`config.mk`:
```
export PLATFORM = ihp-sg13g2
export DESIGN_NAME = bme280_sample_scheduler
export DESIGN_NICKNAME = d
export VERILOG_FILES = /design/src/rtl/bme280_sample_scheduler.sv
export SDC_FILE = /design/constraint.sdc
export NUM_CORES = 1
export LEC_CHECK = 0
export ABC_AREA = 0
export BUFFER_PORTS_ARGS = -buffer_cell sg13g2_buf_2
export CORE_MARGIN = 20
export CORE_UTILIZATION = 58
export CTS_BUF_LIST = sg13g2_buf_4
export DETAILED_ROUTE_END_ITERATION = 8
export PLACE_DENSITY = 0.95
export SYNTH_ARGS = -nofsm -noshare
export SYNTH_HDL_FRONTEND = slang
export SYNTH_SLANG_ARGS = --single-unit
```
`constraint.sdc`:
```
create_clock -name clk -period 2.2 [get_ports clk]
set_input_delay 0 -clock clk [delete_from_list [all_inputs] [get_ports clk]]
set_output_delay 0 -clock clk [all_outputs]
set_load 0.02 [all_outputs]
```
`src/rtl/bme280_sample_scheduler.sv`:
```
`default_nettype none
// =====================================================================================
// bme280_sample_scheduler: single-shot BME280 sequencer with timeout/retry supervision
// and a one-deep valid/ready sample buffer.                                   Rev 1.0
// =====================================================================================
module bme280_sample_scheduler #(
   parameter int DATA_W       = 96,
   parameter int INTERVAL_CYC = 1000000,
   parameter int TIMEOUT_CYC  = 500000,
   parameter int BACKOFF_CYC  = 1000,
   parameter int MAX_RETRY    = 3
) (
   input  logic              clk,
   input  logic              reset_n,
   input  logic              run,
   input  logic              trigger,
   input  logic              clear_fault,
   output logic              bme_enable,
   output logic              bme_continuous,
   input  logic              bme_busy,
   input  logic              bme_valid,
   input  logic [1:0]        bme_error,
   input  logic [DATA_W-1:0] bme_data,
   output logic [DATA_W-1:0] out_data,
   output logic              out_valid,
   input  logic              out_ready,
   output logic              overrun,
   output logic              fault,
   output logic [2:0]        last_err,
   output logic [15:0]       sample_count
);

   localparam int IW = (INTERVAL_CYC > 1) ? $clog2(INTERVAL_CYC) : 1;
   localparam int TW = (TIMEOUT_CYC > 1) ? $clog2(TIMEOUT_CYC) : 1;
   localparam int BW = (BACKOFF_CYC > 1) ? $clog2(BACKOFF_CYC) : 1;

   localparam logic [IW-1:0] INTERVAL_LAST = IW'(INTERVAL_CYC - 1);
   localparam logic [TW-1:0] TIMER_LAST    = TW'(TIMEOUT_CYC - 1);
   localparam logic [BW-1:0] BACKOFF_LAST  = BW'(BACKOFF_CYC - 1);
   localparam logic [3:0]    RETRY_LIMIT   = 4'(MAX_RETRY);

   typedef enum logic [2:0] {
      S_IDLE      = 3'd0,
      S_START     = 3'd1,
      S_WAIT_BUSY = 3'd2,
      S_WAIT_DONE = 3'd3,
      S_BACKOFF   = 3'd4,
      S_FAULT     = 3'd5
   } state_t;

   state_t          state;
   state_t          next_state;

   logic [IW-1:0]   interval_cnt;
   logic [TW-1:0]   timer;
   logic [BW-1:0]   backoff_cnt;
   logic [3:0]      retry_cnt;
   logic            pending;

   logic            interval_hit;
   logic            request;
   logic            capture;
   logic            fail;
   logic [2:0]      fail_code;

   assign interval_hit = run && (interval_cnt == '0);
   assign request      = trigger || interval_hit;

   assign bme_enable     = (state == S_START);
   assign bme_continuous = 1'b0;
   assign fault          = (state == S_FAULT);

   // ---------------------------------------------------------------------------------
   // State register
   // ---------------------------------------------------------------------------------
   always_ff @(posedge clk or negedge reset_n) begin
      if (!reset_n) begin
         state <= S_IDLE;
      end else begin
         state <= next_state;
      end
   end

   // Failure is resolved in the cycle it is detected; there is no separate FAIL cycle.
   always_comb begin
      next_state = state;
      capture    = 1'b0;
      fail       = 1'b0;
      fail_code  = 3'b000;
      case (state)
         S_IDLE: begin
            if (request || pending) begin
               next_state = S_START;
            end
         end
         S_START: begin
            next_state = S_WAIT_BUSY;
         end
         S_WAIT_BUSY, S_WAIT_DONE: begin
            if (bme_valid) begin
               if (bme_error == 2'b00) begin
                  capture    = 1'b1;
                  next_state = S_IDLE;
               end else begin
                  fail      = 1'b1;
                  fail_code = {1'b0, bme_error};
               end
            end else if (timer == TIMER_LAST) begin
               fail      = 1'b1;
               fail_code = 3'b100;
            end else if ((state == S_WAIT_BUSY) && bme_busy) begin
               next_state = S_WAIT_DONE;
            end
            if (fail) begin
               next_state = (retry_cnt < RETRY_LIMIT) ? S_BACKOFF : S_FAULT;
            end
         end
         S_BACKOFF: begin
            if (backoff_cnt == '0) begin
               next_state = S_START;
            end
         end
         S_FAULT: begin
            if (clear_fault) begin
               next_state = S_IDLE;
            end
         end
         default: begin
            next_state = S_IDLE;
         end
      endcase
   end

   // ---------------------------------------------------------------------------------
   // Request sources and transaction supervision
   // ---------------------------------------------------------------------------------
   always_ff @(posedge clk or negedge reset_n) begin
      if (!reset_n) begin
         interval_cnt <= INTERVAL_LAST;
         pending      <= 1'b0;
         timer        <= '0;
         backoff_cnt  <= '0;
         retry_cnt    <= 4'd0;
         last_err     <= 3'b000;
      end else begin
         if (!run || (interval_cnt == '0)) begin
            interval_cnt <= INTERVAL_LAST;
         end else begin
            interval_cnt <= interval_cnt - IW'(1);
         end

         // IDLE consumes a request directly, so pending only accumulates elsewhere.
         if ((state == S_IDLE) || (state == S_FAULT)) begin
            pending <= 1'b0;
         end else if (request) begin
            pending <= 1'b1;
         end

         if (state == S_START) begin
            timer <= '0;
         end else if ((state == S_WAIT_BUSY) || (state == S_WAIT_DONE)) begin
            timer <= timer + TW'(1);
         end

         if (fail) begin
            backoff_cnt <= BACKOFF_LAST;
         end else if ((state == S_BACKOFF) && (backoff_cnt != '0)) begin
            backoff_cnt <= backoff_cnt - BW'(1);
         end

         if (capture) begin
            retry_cnt <= 4'd0;
         end else if (fail && (retry_cnt < RETRY_LIMIT)) begin
            retry_cnt <= retry_cnt + 4'd1;
         end else if ((state == S_FAULT) && clear_fault) begin
            retry_cnt <= 4'd0;
         end

         if (fail) begin
            last_err <= fail_code;
         end
      end
   end

   // ---------------------------------------------------------------------------------
   // One-deep output buffer
   // ---------------------------------------------------------------------------------
   always_ff @(posedge clk or negedge reset_n) begin
      if (!reset_n) begin
         out_data     <= '0;
         out_valid    <= 1'b0;
         overrun      <= 1'b0;
         sample_count <= 16'd0;
      end else begin
         if (capture) begin
            out_data     <= bme_data;
            out_valid    <= 1'b1;
            sample_count <= sample_count + 16'd1;
         end else if (out_valid && out_ready) begin
            out_valid <= 1'b0;
         end

         // A fresh overwrite outranks a coincident clear so no lost sample goes unflagged.
         if (capture && out_valid && !out_ready) begin
            overrun <= 1'b1;
         end else if (clear_fault) begin
            overrun <= 1'b0;
         end
      end
   end

endmodule
`default_nettype wire

```
Yosys cells after proc, flatten, opt, wreduce, memory -nomap -nowiden
Index checks and enable logic that the tools add are counted.

storage, ports and cells
  bits in registers = 174
  bits in latches = 0
  memory bits (writable) = 0
  memory bits (read-only) = 0
  input bits = 106
  output and inout port bits = 120
  word-level logic and storage cells = 93
  memories = 0

operators by class
  add/subtract/negate cells = 5
  multipliers = 0
  div/mod/pow operators = 0
  magnitude comparators = 1
  equality and inequality tests = 12
  shift operators = 0
  multiplexer cells = 36
  bitwise operators = 0
  reduce and logical (&&, ||, !) cells = 28

operators by type and width
  cell                     count
  $mux W19                 2
  $mux W3                  11
  $logic_not A20 Y1        1
  $mux W10                 2
  $mux W20                 1
  $sub A20 B1 Y20 const B  1
  $add A19 B1 Y19 const B  1
  $eq A19 B19 Y1 const B   1
  $add A16 B1 Y16 const B  1
  $mux W1                  15
  $pmux W3 S5              1
  $mux W4                  3
  $ne A4 B4 Y1 const B     3
  $logic_not A10 Y1        1
  $reduce_bool A10 Y1      1
  $reduce_bool A2 Y1       5
  $sub A10 B1 Y10 const B  1
  $logic_and A1 B1 Y1      8
  $eq A3 B2 Y1 const B     2
  $eq A3 B3 Y1 const B     2
  $ne A2 B2 Y1 const B     3
  $reduce_and A6 Y1        1
  $logic_or A1 B1 Y1       5
  $add A4 B1 Y4 const B    1
  other kinds (8)          9

Depth between registers and ports, before layout
  depth after elaboration = 8
  gate-level depth with buffers = 8
  mapped depth without buffers = 5

Least setup slack after synthesis
OpenSTA, ideal clock, no wires.

  path type = reg2reg
  from = reg sample_count[0]
  to = reg sample_count[14]
  setup time = 0.125 ns
  arrival = 1.074 ns
  required time = 2.075 ns
  path slack = 1.001 ns
  stages on the path, launching flop included = 7
  buffers on the path = 1
  clock period less this slack = 1.199 ns
  path through = dfrbpq_1 -> and4_1 -> nand4_1 -> buf_4 -> nor3_2 -> nand4_1 -> xnor2_1

between the ends
  word-level cells in the longest chain between the ends = 1

RTL lines
  what                    line  text
  start, declared         30    output logic [15:0] sample_count
  start signal, assigned  198   sample_count <= sample_count + 16'd1;
  $add A16 B1 Y16         198

Every way passes these cells.
A chain may end at the register's enable or synchronous reset.

Final worst setup path
  from = reg timer[2]
  to = reg state[0]

between the ends
  word-level cells in the longest chain between the ends = 6
  elaborated cells between the ends (all ways) = 10
  those cells by class = eq/ne (4); mux (5); reduce/logical (1)

RTL lines
  what                                                               line  text
  start, declared                                                    55    logic [TW-1:0] timer;
  start signal, assigned                                             162   timer <= timer + TW'(1);
  $eq A19 B19 Y1 *                                                   108   end else if (timer == TIMER_LAST) begin
  $mux W1                                                            108
  $mux W1                                                            100   if (bme_valid) begin
  $mux W1                                                            90    case (state)
  $ne A4 B4 Y1 (no line) / $mux W3 (equally long branches)           --
  $reduce_and A6 Y1 (no line) / $pmux W3 S5 (equally long branches)  --
  end signal, assigned                                               80    state <= next_state;
  end, declared                                                      51    state_t state;

Mark *: on every way between the ends. The rest lies on a longest branch, timed or not. The select of a mux whose other input is x is not followed.

==> metrics.yaml <==
hp-class: "input pin to register"
die-area_sq_um: 38000
fin_skew_ns: 0.0152
placement.io_buffers: 224
yosys.area.top_type: "dfrbpq_1"
vias_per_cell: 6.61
dp_slack_ns: 0.547
synth.avg_cell_area_sq_um: 22.0
outcome: "finished, violations left"
syn_area_sq_um: 13900
period_needed_ns: 1.91
synth_seq_cells: 172
worst_pin_slew_ns: 0.383
p_sw_mw: 3.08
grt_pass1_vias: 6678
clk_latency_ns: 0.41
powerDensity_nw_per_um2: 585
pwr-share-seq_pct: 56.8
leakage_nw: 497
crit_type: "register to register"
std_cell_rows: 40
grt_max_degree: 17
place_hpwl_mm: 24.2
cp_max_fo: 7
violations: "fanout limit"
critPathCapture: "state[0]"
clock-root-buffer: "buf_4"
grt_use_total_pct: 13.6
die_x_microns: 195
core-area_sq_um: 23400
design_area_sq_um: 18400
p_clk_share_pct: 15.9
max_cap_violations: 0
r2r_start: "timer[2]"
startpoint: "timer[2]"
layout_setup_ws_ns: 0.286
yosys.cell_types.count: 36
postSynthCellCount: 634
drt_iter0_markers: 433
yosysSeqAreaShare_pct: 60.4
syn-num-nets: 740
cts.sinks: 172
instances_no_fill: 1042
ios: 226
cts_resized: 0
p_total_mw: 10.8
ant_nets: 0
nets: 1138
dpl_cell_area_sq_um: 15900
required_ns: 2.48
final_layout_size_suffix_gt1_share_pct: 27.8
worst_setup_path_end_kind: "register"
tns_ns: 0
rsz0062_at_grt: "false"
crit_path_start_kind: "register"
taps: 0
area_growth_pct: 32.1
arrival_ns: 2.19
combPwrFrac_pct: 27.3
grt_overflow: 0
r2r-end: "state[0]"
r2r_cells: 7
dp.cells: 875
gp_congestion: 0.650
cts_buffers: 49
yosysWarningCount: 1
finalMaxSlewViolations: 0
grt_antenna_before_repair: 0
fin_crit_sh_pct: 87.0
finalHoldViolCount: 0
drt-pass1-iter-count: 5
setup_viol: 0
drv_fanout: 1
grt_pass1_wl_mm: 57.5
synth_most_common_cell: "dfrbpq_1"
ys.flop_type: "dfrbpq_1"
initial_utilization_pct: 59.7
antennaDiodeCount: 0
p_int_mw: 7.70
max_freq_mhz: 522
r2r_slack_ns: 0.29
clockBufferDepth: 3
slew-limit-headroom_pct: 84.7
vias: 6888
drcViolationCount: 0
die_y_microns: 195
clk_pin_slew_ns: 0.05
cts.htree.levels: 5
switching_share_pct: 28.6
synthTopCellsByCount: "dfrbpq_1, mux2_1, nor2_1, nand2_1, o21ai_1"
totalWireLength_mm: 39.6
synth_area_leaders: "dfrbpq_1, mux2_1, xnor2_1"
synth_top_cell_area_share_pct: 60.4
cts_tree: "done"
ir_drop_v: 0.00590
wl_per_cell_microns: 38.0
==> kinds of logic after synthesis <==
family,Yosys count,synth area share (%)
other,1,0.0521
muxes,103,13.4
buffers and inverters,68,4.65
AOI/OAI and AO/OA,58,4.20
and+or+nand+nor,197,13.6
xor gates and xnor gates,35,3.64
DFF,172,60.4
==> worst min-delay path by stage <==
stage                      start        endpoint  slack, ns  cells past startpoint
floorplan                reset_n  backoff_cnt[0]        0.1                      0
global placement    bme_data[74]    out_data[74]       0.19                      2
detailed placement  bme_data[85]    out_data[85]       0.20                      2
CTS                 bme_data[83]    out_data[83]       0.14                      3
global route        bme_data[67]    out_data[67]       0.13                      3
finish              bme_data[83]    out_data[83]       0.16                      3
==> what timing repair did <==
item                                    in CTS  in global routing
hold endpoints to repair                   127                  0
endpoints found under the setup margin       0                  0
hold buffers                               106                  0
setup buffers                                0                  0
==> registers in the layout, summed over array words and instances (netlist names) <==
name / count
sample_count: 16
overrun: 1
out_valid: 1
timer: 19
interval_cnt: 20
backoff_cnt: 10
state: 3
out_data: 96
last_err: 3
retry_cnt: 2
pending: 1
==> layer usage <==
layer	up-vias	track usage (%)	wire, microns
Metal1	3132	-	-
Metal2	3375	34.2	19600
Metal3	375	20.8	17300
Metal4	6	1.02	2570
Metal5	-	0.0725	65
==> power groups by stage <==
stage	Sequential, mW	Combinational (mW)	Clock (mW)
final	6.12	2.95	1.71
after global routing	6.16	3.08	1.83
after CTS	6.03	2.79	1.63
after detailed placement	6.05	2.57	0
after global placement	6.00	2.47	0
after floorplan	6.43	1.02	0
==> through the flow <==
stage	utilization [%]	hold slack (ns)
after CTS	78.8	0.144
after global placement	68.1	0.192
after floorplan	-	0.0970
final	78.8	0.163
after detailed placement	68.1	0.195
after global routing	78.8	0.132
==> layout by cell type, fill, tap and decap left out, types with 26 or more instances in the layout <==
cell type and n:
dfrbpq_1 172, o21ai_1 29, buf_2 226, xnor2_1 26, dlygate4sd3_1 106, buf_1 60, nand2_1 32, buf_4 49
inv_1 35, nor2_1 44, mux2_1 103
==> cell type report <==
type / instances / area [sq um]
clock buffer: 49 / 711
clock inverter: 12 / 65.3
fill: 722 / 4960
sequential: 172 / 8430
multi-input combinational: 393 / 4860
tie: 1 / 7.26
timing repair buffer: 392 / 4220
inverter: 23 / 125
==> worst max-delay path: stages (launching register included) <==
cell and delay, ns:
dfrbpq_1 0.25, and4_1 0.28, nand3_1 0.11, or4_1 0.20
a22oi_1 0.10, dlygate4sd3_1 0.39, a22oi_1 0.07, dlygate4sd3_1 0.39
(Power assumes the default switching activity.)
